## src/rtl/hazard_pkg.sv

```systemverilog
// Shared definitions for the pipeline hazard controller: FSM state
// encoding and parameter defaults used by the controller and its interface.
package hazard_pkg;

  typedef enum logic [1:0] {
    RUN    = 2'd0,
    DRAIN  = 2'd1,
    HALTED = 2'd2
  } state_e;

  localparam int DRAIN_CYCLES_DEF = 4;
  localparam int CNT_W_DEF        = 16;

endpackage

```

## src/rtl/hazard_if.sv

```systemverilog
// Bundle of pipeline-side signals exchanged with the hazard controller.
// The pipeline (master) supplies ID/EX register fields and halt requests;
// the controller (slave) returns stage steering and performance counts.
interface hazard_if import hazard_pkg::*; #(
  parameter int CNT_W = CNT_W_DEF
);

  logic [4:0]       Rs_ID;
  logic [4:0]       Rt_ID;
  logic             UseRs_ID;
  logic             UseRt_ID;
  logic [4:0]       Rw_Ex;
  logic             RegWr_Ex;
  logic             MemToReg_Ex;
  logic             BranchTaken_Ex;
  logic             halt_req;
  logic             resume;

  logic             pc_hold;
  logic             ifid_hold;
  logic             ifid_flush;
  logic             idex_bubble;
  logic             PC_Src;
  logic             halted;
  logic [CNT_W-1:0] stall_cnt;
  logic [CNT_W-1:0] flush_cnt;

  modport master (
    output Rs_ID, Rt_ID, UseRs_ID, UseRt_ID, Rw_Ex, RegWr_Ex, MemToReg_Ex,
           BranchTaken_Ex, halt_req, resume,
    input  pc_hold, ifid_hold, ifid_flush, idex_bubble, PC_Src, halted,
           stall_cnt, flush_cnt
  );

  modport slave (
    input  Rs_ID, Rt_ID, UseRs_ID, UseRt_ID, Rw_Ex, RegWr_Ex, MemToReg_Ex,
           BranchTaken_Ex, halt_req, resume,
    output pc_hold, ifid_hold, ifid_flush, idex_bubble, PC_Src, halted,
           stall_cnt, flush_cnt
  );

endinterface

```

## src/rtl/hazard_ctrl_sat_counter.sv

```systemverilog
// Saturating up-counter used for the hazard performance statistics.
// Sticks at all-ones so a long run never reports a misleadingly small count.
module sat_counter #(
  parameter int W = 16
) (
  input  logic         clk,
  input  logic         rst,
  input  logic         inc_i,
  output logic [W-1:0] count_o
);

  logic [W-1:0] count_q;

  // Count up on request unless already at the ceiling; reset clears.
  always_ff @(posedge clk) begin
    if (rst) begin
      count_q <= '0;
    end else if (inc_i && (count_q != {W{1'b1}})) begin
      count_q <= count_q + W'(1);
    end
  end

  assign count_o = count_q;

endmodule

```

## src/rtl/hazard_ctrl.sv

```systemverilog
// Pipeline hazard controller: detects load-use hazards, steers flushes on
// taken branches, and sequences a halt by draining the back end of the
// pipeline before freezing it until a resume pulse arrives.
module hazard_ctrl import hazard_pkg::*; #(
  parameter int DRAIN_CYCLES = DRAIN_CYCLES_DEF,
  parameter int CNT_W        = CNT_W_DEF
) (
  input logic     clk,
  input logic     rst,
  hazard_if.slave hz
);

  localparam int DCW = (DRAIN_CYCLES > 1) ? $clog2(DRAIN_CYCLES) : 1;

  state_e         state_q, state_d;
  logic [DCW-1:0] drainCnt_q, drainCnt_d;

  logic loadUse;
  logic stallInc, flushInc;
  logic pcHold, ifidHold, ifidFlush, idexBubble, pcSrc, haltedOut;

  // A load in EX whose destination a live ID source needs; $0 never conflicts.
  assign loadUse = hz.MemToReg_Ex && hz.RegWr_Ex && (hz.Rw_Ex != 5'd0) &&
                   ((hz.UseRs_ID && (hz.Rs_ID == hz.Rw_Ex)) ||
                    (hz.UseRt_ID && (hz.Rt_ID == hz.Rw_Ex)));

  // Next-state and output decode; reset forces every control output low so
  // nothing from an interrupted stall or drain leaks into the pipeline.
  always_comb begin
    state_d    = state_q;
    drainCnt_d = drainCnt_q;
    pcHold     = 1'b0;
    ifidHold   = 1'b0;
    ifidFlush  = 1'b0;
    idexBubble = 1'b0;
    pcSrc      = 1'b0;
    haltedOut  = 1'b0;
    stallInc   = 1'b0;
    flushInc   = 1'b0;
    if (!rst) begin
      case (state_q)
        RUN: begin
          if (hz.BranchTaken_Ex) begin
            pcSrc      = 1'b1;
            ifidFlush  = 1'b1;
            idexBubble = 1'b1;
            flushInc   = 1'b1;
          end else if (loadUse) begin
            pcHold     = 1'b1;
            ifidHold   = 1'b1;
            idexBubble = 1'b1;
            stallInc   = 1'b1;
          end
          if (hz.halt_req) begin
            state_d    = DRAIN;
            drainCnt_d = DCW'(DRAIN_CYCLES - 1);
          end
        end
        DRAIN: begin
          pcHold    = 1'b1;
          ifidFlush = 1'b1;
          if (hz.BranchTaken_Ex) begin
            pcSrc      = 1'b1;
            pcHold     = 1'b0;
            idexBubble = 1'b1;
            flushInc   = 1'b1;
          end else if (loadUse) begin
            idexBubble = 1'b1;
          end
          if (drainCnt_q == '0) begin
            state_d = HALTED;
          end else begin
            drainCnt_d = drainCnt_q - DCW'(1);
          end
        end
        HALTED: begin
          haltedOut  = 1'b1;
          pcHold     = 1'b1;
          ifidFlush  = 1'b1;
          idexBubble = 1'b1;
          if (hz.resume) begin
            state_d = RUN;
          end
        end
        default: state_d = RUN;
      endcase
    end
  end

  // State and drain-counter registers with synchronous reset.
  always_ff @(posedge clk) begin
    if (rst) begin
      state_q    <= RUN;
      drainCnt_q <= '0;
    end else begin
      state_q    <= state_d;
      drainCnt_q <= drainCnt_d;
    end
  end

  assign hz.pc_hold     = pcHold;
  assign hz.ifid_hold   = ifidHold;
  assign hz.ifid_flush  = ifidFlush;
  assign hz.idex_bubble = idexBubble;
  assign hz.PC_Src      = pcSrc;
  assign hz.halted      = haltedOut;

  sat_counter #(.W(CNT_W)) uStallCnt (
    .clk     (clk),
    .rst     (rst),
    .inc_i   (stallInc),
    .count_o (hz.stall_cnt)
  );

  sat_counter #(.W(CNT_W)) uFlushCnt (
    .clk     (clk),
    .rst     (rst),
    .inc_i   (flushInc),
    .count_o (hz.flush_cnt)
  );

endmodule

```

## src/flat_wrapper.sv

```systemverilog
// flat-port wrapper written by rule: the top's interface ports become plain ports
module hazard_ctrl_flat import hazard_pkg::*;
#(
  parameter int DRAIN_CYCLES = DRAIN_CYCLES_DEF,
  parameter int CNT_W        = CNT_W_DEF
)
  (clk, rst, hz_Rs_ID, hz_Rt_ID, hz_UseRs_ID, hz_UseRt_ID, hz_Rw_Ex, hz_RegWr_Ex, hz_MemToReg_Ex, hz_BranchTaken_Ex, hz_halt_req, hz_resume, hz_pc_hold, hz_ifid_hold, hz_ifid_flush, hz_idex_bubble, hz_PC_Src, hz_halted, hz_stall_cnt, hz_flush_cnt);
  hazard_if #(.CNT_W(CNT_W)) hz_i ();
  input logic clk;
  input logic rst;
  input wire logic [$bits(hz_i.Rs_ID)-1:0] hz_Rs_ID;
  input wire logic [$bits(hz_i.Rt_ID)-1:0] hz_Rt_ID;
  input wire logic [$bits(hz_i.UseRs_ID)-1:0] hz_UseRs_ID;
  input wire logic [$bits(hz_i.UseRt_ID)-1:0] hz_UseRt_ID;
  input wire logic [$bits(hz_i.Rw_Ex)-1:0] hz_Rw_Ex;
  input wire logic [$bits(hz_i.RegWr_Ex)-1:0] hz_RegWr_Ex;
  input wire logic [$bits(hz_i.MemToReg_Ex)-1:0] hz_MemToReg_Ex;
  input wire logic [$bits(hz_i.BranchTaken_Ex)-1:0] hz_BranchTaken_Ex;
  input wire logic [$bits(hz_i.halt_req)-1:0] hz_halt_req;
  input wire logic [$bits(hz_i.resume)-1:0] hz_resume;
  output wire logic [$bits(hz_i.pc_hold)-1:0] hz_pc_hold;
  output wire logic [$bits(hz_i.ifid_hold)-1:0] hz_ifid_hold;
  output wire logic [$bits(hz_i.ifid_flush)-1:0] hz_ifid_flush;
  output wire logic [$bits(hz_i.idex_bubble)-1:0] hz_idex_bubble;
  output wire logic [$bits(hz_i.PC_Src)-1:0] hz_PC_Src;
  output wire logic [$bits(hz_i.halted)-1:0] hz_halted;
  output wire logic [$bits(hz_i.stall_cnt)-1:0] hz_stall_cnt;
  output wire logic [$bits(hz_i.flush_cnt)-1:0] hz_flush_cnt;
  assign hz_i.Rs_ID = hz_Rs_ID;
  assign hz_i.Rt_ID = hz_Rt_ID;
  assign hz_i.UseRs_ID = hz_UseRs_ID;
  assign hz_i.UseRt_ID = hz_UseRt_ID;
  assign hz_i.Rw_Ex = hz_Rw_Ex;
  assign hz_i.RegWr_Ex = hz_RegWr_Ex;
  assign hz_i.MemToReg_Ex = hz_MemToReg_Ex;
  assign hz_i.BranchTaken_Ex = hz_BranchTaken_Ex;
  assign hz_i.halt_req = hz_halt_req;
  assign hz_i.resume = hz_resume;
  assign hz_pc_hold = hz_i.pc_hold;
  assign hz_ifid_hold = hz_i.ifid_hold;
  assign hz_ifid_flush = hz_i.ifid_flush;
  assign hz_idex_bubble = hz_i.idex_bubble;
  assign hz_PC_Src = hz_i.PC_Src;
  assign hz_halted = hz_i.halted;
  assign hz_stall_cnt = hz_i.stall_cnt;
  assign hz_flush_cnt = hz_i.flush_cnt;
  hazard_ctrl #(.DRAIN_CYCLES(DRAIN_CYCLES), .CNT_W(CNT_W)) u_core (.clk(clk), .rst(rst), .hz(hz_i));
endmodule
```

## config.mk

```make
export PLATFORM = ihp-sg13g2
export DESIGN_NAME = hazard_ctrl_flat
export DESIGN_NICKNAME = d
export VERILOG_FILES = /design/src/rtl/hazard_pkg.sv /design/src/rtl/hazard_if.sv /design/src/rtl/hazard_ctrl_sat_counter.sv /design/src/rtl/hazard_ctrl.sv /design/src/flat_wrapper.sv
export SDC_FILE = /design/constraint.sdc
export NUM_CORES = 1
export LEC_CHECK = 0
export ABC_AREA = 1
export BUFFER_PORTS_ARGS = -buffer_cell sg13g2_buf_2
export CORE_ASPECT_RATIO = 0.6
export CORE_MARGIN = 18
export CORE_UTILIZATION = 55
export DETAILED_ROUTE_END_ITERATION = 7
export GPL_ROUTABILITY_DRIVEN = 0
export PLACE_DENSITY = 0.85
export RECOVER_POWER = 100
export SYNTH_ARGS = -nofsm -noshare
export SYNTH_HDL_FRONTEND = slang
export SYNTH_HIERARCHICAL = 1
export SYNTH_SLANG_ARGS = --single-unit
```

## constraint.sdc

```tcl
create_clock -name clk -period 3.7 [get_ports clk]
set_input_delay 0.37 -clock clk [delete_from_list [all_inputs] [get_ports clk]]
set_output_delay 0.37 -clock clk [all_outputs]
set_load 0.01 [all_outputs]
```

* After elaboration in Yosys (flattened, before gate mapping) *
Index checks and enable logic that the tools add are counted.

word-level totals
  flip-flop bits (word level) = 36
  output and inout bits = 38

cells by class
  $add $sub $neg = 3
  eq/ne operators = 10
  multiplexer cells = 24
  reductions and logical operators = 16

operator list
  operator               number
  $add 16x1->16 const B  2
  $ne 16x16->1 const B   2
  $mux 1                 14
  $eq 5x5->1             2
  $mux 2                 5
  $logic_and 1x1->1      7
  $ne 2x2->1 const B     3
  $pmux 2 s3             1
  $reduce_and 3->1       2
  $reduce_bool 5->1      1
  $logic_not 2->1        2
  $pmux 1 s2             2
  $pmux 2 s2             1
  $reduce_or 2->1        2
  $pmux 1 s3             1
  $eq 2x1->1 const B     1
  $eq 2x2->1 const B     1
  $ne 2x1->1 const B     1
  $reduce_bool 2->1      1
  $sub 2x1->2 const B    1
  $logic_or 1x1->1       1

* Logic depth before layout (Yosys ltp) *
Gate-level depths: netlist of run 1.

  depth in word-level cells = 9
  gate-level depth with buffers = 13
  mapped depth without buffers = 13

* Cells and area by module *
The synthesis of run 1 kept the hierarchy.

modules (own cells, without submodules)
  module       times used  cells an instance  area each (um2)
  sat_counter  2           116                1654.7
  hazard_ctrl  1           77                 798.3

* Least setup slack after synthesis of run 1 *
No wires, ideal clock.

  kind = input to register
  start point = in hz_Rw_Ex[0]
  end point = reg u_core.uStallCnt.count_q[6] (netlist: u_core/uStallCnt/count_o[6])
  arrival time = 1685 ps
  slack = 1896 ps
  cell stages on the path = 12
  cells stage by stage = xnor2_1 nand2_1 nor2_1 nand2_1 nand2_1 nand2_1 nor4_1 inv_1 nor4_1 nand3_1 nand2_1 nor2_1

between the ends
  cells in the longest elaborated chain, start to end = 9
  elaborated cells on any way between the ends = 13

RTL lines
  item                                  line                                  source
  start: declaration                    flat_wrapper.sv:15                    input wire logic [$bits(hz_i.Rw_Ex)-1:0] hz_Rw_Ex;
  $eq 5x5->1 (on tied branches)         hazard_ctrl.sv:24, hazard_ctrl.sv:25
  $logic_and 1x1->1 (on tied branches)  hazard_ctrl.sv:24, hazard_ctrl.sv:25
  $logic_or 1x1->1                      hazard_ctrl.sv:24                     ((hz.UseRs_ID && (hz.Rs_ID == hz.Rw_Ex)) ||
  $logic_and 1x1->1 *                   hazard_ctrl.sv:23                     assign loadUse = hz.MemToReg_Ex && hz.RegWr_Ex && (hz.Rw_Ex != 5'd0) &&
  $mux 1 * (4 in a row)                 n/a
  net hz_ifid_hold                      flat_wrapper.sv:22                    output wire logic [$bits(hz_i.ifid_hold)-1:0] hz_ifid_hold;
  $logic_and 1x1->1 *                   hazard_ctrl_sat_counter.sv:18         end else if (inc_i && (count_q != {W{1'b1}})) begin
  end signal: assignment                hazard_ctrl_sat_counter.sv:19         count_q <= count_q + W'(1);
  end: declaration                      hazard_ctrl_sat_counter.sv:12         logic [W-1:0] count_q;

Mark *: on every way through the listed nets, which the timed path passes. The rest lies on a longest branch.
A chain may end at the register's enable or synchronous reset.

* Final worst setup path of run 1 *
  start point = reg u_core.uFlushCnt.count_q[0] (netlist: u_core/uFlushCnt/count_o[0])
  end point = reg u_core.uFlushCnt.count_q[12] (netlist: u_core/uFlushCnt/count_o[12])

between the ends
  cells in the longest elaborated chain, start to end = 2
  elaborated cells on any way between the ends = 3

RTL lines
  item                                                                   line
  start: declaration                                                     hazard_ctrl_sat_counter.sv:12
  start signal: assignment                                               hazard_ctrl_sat_counter.sv:19
  parallel branches: the longest is 2 deep, another holds $add 16x1->16  n/a

Parallel ways; which one is timed is not known.

==> results by group, run 1 <==
Synthesis
  – Post-synthesis sequential area ratio: roughly 43%
  – Post-synthesis average cell area: 13.3 sq um
  – Area leader, netlist: dfrbpq_1
  – Syn. warnings: 6
  – Post-synthesis cell type count: 22
  – Syn Inst Count: 309
  – Most frequent cell after synthesis: nand2_1
  – Post-synth top area share: between 40% and 50%
  – Synth top area cells: dfrbpq_1, nand2_1, a21oi_1
  – Post-synthesis register bit count: 36
  – Synth Cell Area: a little over 0.004 sq mm
  – Synth top cells by count: nand2_1, inv_1, dfrbpq_1
  – Top_reg_cell synth: dfrbpq_1

Setup path
  – Kind of launch point of the worst setup path: flop
  – Arr. time, crit path: ~2400 ps
  – Critical Path RT: around 3800 ps
  – Reg2reg path depth: 11
  – Max Fanout on Critical Path: 8
  – Setup CP Type: flop to flop
  – CP Capture Type: flop

Timing
  – Unrepaired setup endpoints after global routing: false
  – Min Tclk post-route: roughly 2300 ps
  – Hold Slack: 319 ps
  – Slew Viols, Final: 0
  – Max Clock Freq: 437 MHz
  – Setup TNS Final: 0 ps
  – Setup Viol. Count Final: 0
  – Max-fanout violation count: 0
  – Rel. slew slack: between 70 and 80%
  – Slew @ Worst Pin: 550 ps
  – Final Hold Fails: 0
  – Final period utilization: roughly 62%
  – Clk_skew: 2.09 ps

GRT
  – Largest net degree at the start of global routing: 9
  – Grt total ovfl: 0
  – Tot GR Track Use: 7.44%
  – Vias in the first global route: 2225
  – First-pass GRT wire length: 13.0 mm
  – Initial antenna violation count: 0

Drt
  – Routed len/inst: 18.8 microns
  – Routed wl Metal4: 173 microns
  – Remaining DRCs: 0
  – DR iter-0 viols: 112
  – Post-route ant nets: 0
  – Top sig layer: Metal4
  – Drt pass-1 iters: 4
  – Wl on Metal2: 3.85 mm
  – DR vias: around 2.2k
  – DR WL Metal3: slightly below 4 mm
  – Final wirelength: 7.93 mm
  – Vias per inst: 5.17

Die
  – Initial Utilization: 57.7%
  – Core area: 0.00713 sq mm
  – Die Footprint: roughly 0.015 sq mm
  – Std cell rows: 17
  – Total I/O pin count: 62
  – Overall die width: around 150 microns
  – Die H: between 100 and 150 microns
  – Tap cells: 0

Clock tree
  – Worst-Skew Late Latency: 220 ps
  – Root Driver: buf_4
  – Setup bufs post-CTS: 0
  – Hold_buf cts: 0
  – H-tree levels: 3
  – TritonCTS clock tree: built
  – Clock slew at reported path FFs: 40 ps
  – CTS max path bufs: 2
  – Clock Sinks: 36
  – Num CTS Buffers: 9
  – Resized Gates After CTS: 0

Power
  – Maximum VDD drop: 2410 uV
  – Leak pwr: 0.146 uW
  – Total power: roughly 800 uW
  – Pwr dens: 159 mW/mm^2

Placement
  – Detailed placement HPWL: 6.70 mm
  – PortBufs: 61

Finish
  – Ratio of cells with drive above 1 in the final layout: 8.55%
  – Layout Nets: 443
  – Diodes inserted: 0
  – Synth-to-layout area growth: 18.9%

Flow run
  – Max-Cap Viols: 0

Run status
  – Status: finished clean

Min path
  – HP Class: flop to flop
  – Hold depth: 2
## logic make-up (layout without fill, tap and decap cells)
logic type	after synthesis	after routing	share of synthesized area (%)
AO/OA/AOI/OAI	35	35	7.73
flip-flops	36	36	42.9
AND/OR/NAND/NOR	173	173	35.3
other	3	36	0.530
buffers and inverters	49	128	8.92
XOR/XNOR	13	13	4.59
## metal layers
layer / vias to the layer above / track usage, %
Metal4: 0 / 0
Metal3: 38 / 13.1
Metal2: 950 / 17.2
Metal1: 1189 / -
Metal5: - / 0
## critical path, stage by stage (launching register included)
cell and delay [ps]:
dfrbpq_1 230, nand2_1 130, nor3_1 150, nand4_1 180, nor3_1 240, nand3_1 250, nor3_1 180, nand3_1 300
nand2_1 210, buf_1 160, nand2_1 70, a21oi_1 60
## final cells by class
type	count	area, sq um
multi-input cells	221	1900
fillers	423	2240
repair buffers	72	564
inverters	43	243
flip-flops and latches	36	1760
clock buffers	9	131
clock inverters	4	21.8
tie cells	36	261
## final timing paths
kind,startpoint,endpoint,slack (ps)
min,u_core/uFlushCnt/count_o[2],u_core/uFlushCnt/count_o[2],320
min reg2reg,u_core/uFlushCnt/count_o[2],u_core/uFlushCnt/count_o[2],320
max,u_core/uFlushCnt/count_o[0],u_core/uFlushCnt/count_o[12],1410
max reg2reg,u_core/uFlushCnt/count_o[0],u_core/uFlushCnt/count_o[12],1410
## cell usage in the layout, fill, tap and decap left out, drive strengths merged
cell type	n
nand2b	8
nand3	27
nand4	2
o21ai	1
nor2b	10
xnor2	10
nor3	15
a21oi	34
inv	47
xor2	3
dfrbpq	36
nor2	32
and3	1
tiehi	36
nor4	4
nand2	74
buf	81
## power by group
group          total (uW)  internal, uW  switching [uW]
sequential            538           535            3.35
clock                 181          92.2            88.6
combinational        58.9          23.3            35.6
total                 778           650             128
## registers in the layout (all words and copies together), names as in the netlist
register                  flops
u_core/uFlushCnt/count_o     16
u_core/drainCnt_q             2
u_core/state_q                2
u_core/uStallCnt/count_o     16
## per-stage QoR
stage	area, sq um	setup slack [ps]	std cells	util, %
floorplan	4350	1900	342	-
global placement	4860	1740	408	68.2
detailed placement	4860	1650	408	68.2
CTS	5010	1730	421	70.3
global route	4890	1140	421	68.6
finish	4890	1410	421	68.6
(Power assumes the default switching activity.)
==> run 2: changes to the inputs <==
ABC_AREA = 0   (was 1)
CORE_UTILIZATION = 49   (was 55)
PLACE_DENSITY = 0.81   (was 0.85)
clock period = 2.1 ns   (was 3.7 ns; I/O delays follow)
==> results by group, run 2 <==
GRT
  – Vias in the first global route: 2142 (-3.7%)
  – Largest net degree at the start of global routing: 9 (unchanged)
  – First-pass GRT wire length: 12.6 mm (-3.2%)
  – Grt total ovfl: 0 (unchanged)
  – Tot GR Track Use: 6.89% (-0.55 points)
  – Initial antenna violation count: 0 (unchanged)

Clock tree
  – Clock slew at reported path FFs: 40 ps (about the same)
  – CTS max path bufs: 2 (unchanged)
  – Resized Gates After CTS: 0 (unchanged)
  – TritonCTS clock tree: built
  – Root Driver: buf_4
  – Clock Sinks: 36 (unchanged)
  – Hold_buf cts: 0 (unchanged)
  – Setup bufs post-CTS: 0 (unchanged)
  – Worst-Skew Late Latency: 220 ps (about the same)
  – H-tree levels: 3 (unchanged)
  – Num CTS Buffers: 9 (unchanged)

Synthesis
  – Syn. warnings: 6 (unchanged)
  – Post-synthesis average cell area: 15.4 sq um (+16%)
  – Synth top cells by count: dfrbpq_1, a21oi_1, o21ai_1
  – Post-synthesis cell type count: 29 (+32%)
  – Most frequent cell after synthesis: dfrbpq_1
  – Area leader, netlist: dfrbpq_1
  – Post-synth top area share: 45.4% (+2.4 points)
  – Synth top area cells: dfrbpq_1, a21oi_1, o21ai_1
  – Synth Cell Area: 0.00389 sq mm (-5.3%)
  – Top_reg_cell synth: dfrbpq_1
  – Syn Inst Count: 252 (-18%)
  – Post-synthesis register bit count: 36 (unchanged)
  – Post-synthesis sequential area ratio: 45.4% (+2.4 points)

Timing
  – Setup Viol. Count Final: 0 (unchanged)
  – Rel. slew slack: 83.6% (+5.6 points)
  – Max-fanout violation count: 0 (unchanged)
  – Unrepaired setup endpoints after global routing: false
  – Max Clock Freq: 570 MHz
  – Clk_skew: 6.80 ps (+4.71 ps)
  – Slew Viols, Final: 0 (unchanged)
  – Setup TNS Final: 0 ps (unchanged)
  – Final Hold Fails: 0 (unchanged)
  – Slew @ Worst Pin: 410 ps (-139 ps)
  – Hold Slack: 183 ps (-135 ps)
  – Min Tclk post-route: 1750 ps
  – Final period utilization: 83.5%

Power
  – Int Pwr: 1130 uW (+74%)
  – Leak pwr: 0.207 uW (+41%)
  – Reg power frac: 69.9% (+0.7 points)
  – Pwr dens: 286 mW/mm^2 (+80%)
  – Comb pwr share: 6.0% (-1.6 points)
  – Clock Power Share: 24.1% (+0.8 points)
  – Psw: 218 uW (+71%)
  – Switch share: 16.1% (-0.29 points)
  – Total power: 1350 uW (+74%)
  – Maximum VDD drop: 5090 uV (+110%)

Flow run
  – Max-Cap Viols: 0 (unchanged)

Min path
  – HP Class: primary input to flop

Drt
  – Wl on Metal2: 3.96 mm (+2.8%)
  – DR iter-0 viols: 118 (+5.4%)
  – Routed len/inst: 21.5 microns (+14%)
  – Routed wl Metal4: 165 microns (-4.6%)
  – Drt pass-1 iters: 4 (unchanged)
  – DR vias: 2082 (-4.4%)
  – Remaining DRCs: 0 (unchanged)
  – Final wirelength: 7.77 mm (-2.1%)
  – DR WL Metal3: 3.64 mm (-6.8%)
  – Vias per inst: 5.77 (+12%)
  – Post-route ant nets: 0 (unchanged)

Die
  – Die Footprint: 0.0159 sq mm (+4.4%)
  – Core area: 0.00781 sq mm (+9.5%)
  – Total I/O pin count: 62 (unchanged)
  – Die H: 105 microns (+2.0%)
  – Overall die width: 151 microns (+2.3%)
  – Std cell rows: 18 (+1)
  – Initial Utilization: 49.8% (-7.8 points)
  – Tap cells: 0 (unchanged)

Placement
  – Placed Area: 0.00469 sq mm (-3.4%)
  – PortBufs: 61 (unchanged)
  – Detailed placement HPWL: 6.24 mm (-6.8%)

Finish
  – Final Core Density: 60.5% (-8.0 points)
  – Ratio of cells with drive above 1 in the final layout: 9.97% (+1.4 points)
  – Most frequent cells in the layout: buf_1, dfrbpq_1, tiehi
  – Diodes inserted: 0 (unchanged)
  – Layout Nets: 383 (-14%)
  – Fin area: 0.00472 sq mm (-3.3%)
  – Synth-to-layout area growth: 21.5%
  – Most common cell after layout, fill and taps aside: buf_1

Setup path
  – CP Capture Type: flop
  – Setup CP Type: primary input to flop
  – Max Fanout on Critical Path: 6 (-2)
  – Kind of launch point of the worst setup path: primary input
  – CP cell instances: buf_1 -> xor2_1 -> nor4_1 -> a22oi_1 -> nor4_2 -> nand2_1 -> nor3_1 -> nand3b_1 -> mux2_1
  – Critical Path RT: 2210 ps (-1580 ps)
  – Critical path's slowest cell: nor4_2
  – Arr. time, crit path: 1860 ps (-520 ps)
  – Critical path's largest stage delay: 310 ps (about the same)

Run status
  – Status: finished clean
==> run 2: cell count changes after synthesis, moves of 11 or more <==
cell     delta
inv_1      -23
nand2_1    -59
o21ai_1    +27
nor2_1     -15
and2_1     +11
nand3_1    -12
==> run 2: cell families after synthesis <==
group	synth area share, %
xor+xnor	3.73
simple gates	30.3
flops	45.4
other cells	0.560
mux	2.80
buf+inv	2.99
compound gates	14.3
==> run 2: final cells by class <==
type | instances | area [sq um]
multi-input cells | 193 | 1940
flip-flops and latches | 36 | 1760
clock buffers | 9 | 131
clock inverters | 4 | 21.8
inverters | 17 | 92.5
repair buffers | 66 | 519
tie cells | 36 | 261
fillers | 442 | 3080
==> run 2: power by group through the flow <==
stage	clock, uW	sequential (uW)	combinational, uW
2_1_floorplan	0	954	46.7
3_3_place_gp	0	955	79.5
3_5_place_dp	0	956	81.7
4_1_cts	335	944	81.8
5_1_grt	359	945	90.6
6_report	325	945	81.0
==> run 2: worst max-delay path, delay by kind of cell <==
kind / cells / cell delay [ps]
simple gates: 5 / 1120
compound gates: 1 / 180
mux: 1 / 160
xor+xnor: 1 / 110
buf+inv: 1 / 80
==> run 2: path summary, 6_finish.rpt <==
check | start | endpoint | slack, ps | cells past startpoint
worst max-delay path | hz_Rw_Ex[1] | u_core/uStallCnt/count_o[9] | 350 | 9
worst min-delay path | rst | u_core/uFlushCnt/count_o[15] | 180 | 2
worst max register to register | u_core/state_q[0] | u_core/uStallCnt/count_o[9] | 550 | 7
worst min register to register | u_core/uFlushCnt/count_o[10] | u_core/uFlushCnt/count_o[10] | 330 | 2
==> run 2: metal layers <==
metal   share of wire, %  global-route usage [%]
Metal3                47                    11.8
Metal4               2.1                   0.118
Metal2                51                    16.2
Metal5                 0                       0
==> run 2: metrics by stage <==
stage               instances  worst slack (ps)
global placement          348               323
finish                    361               347
CTS                       361               469
detailed placement        348               244
floorplan                 285               511
global route              361               162
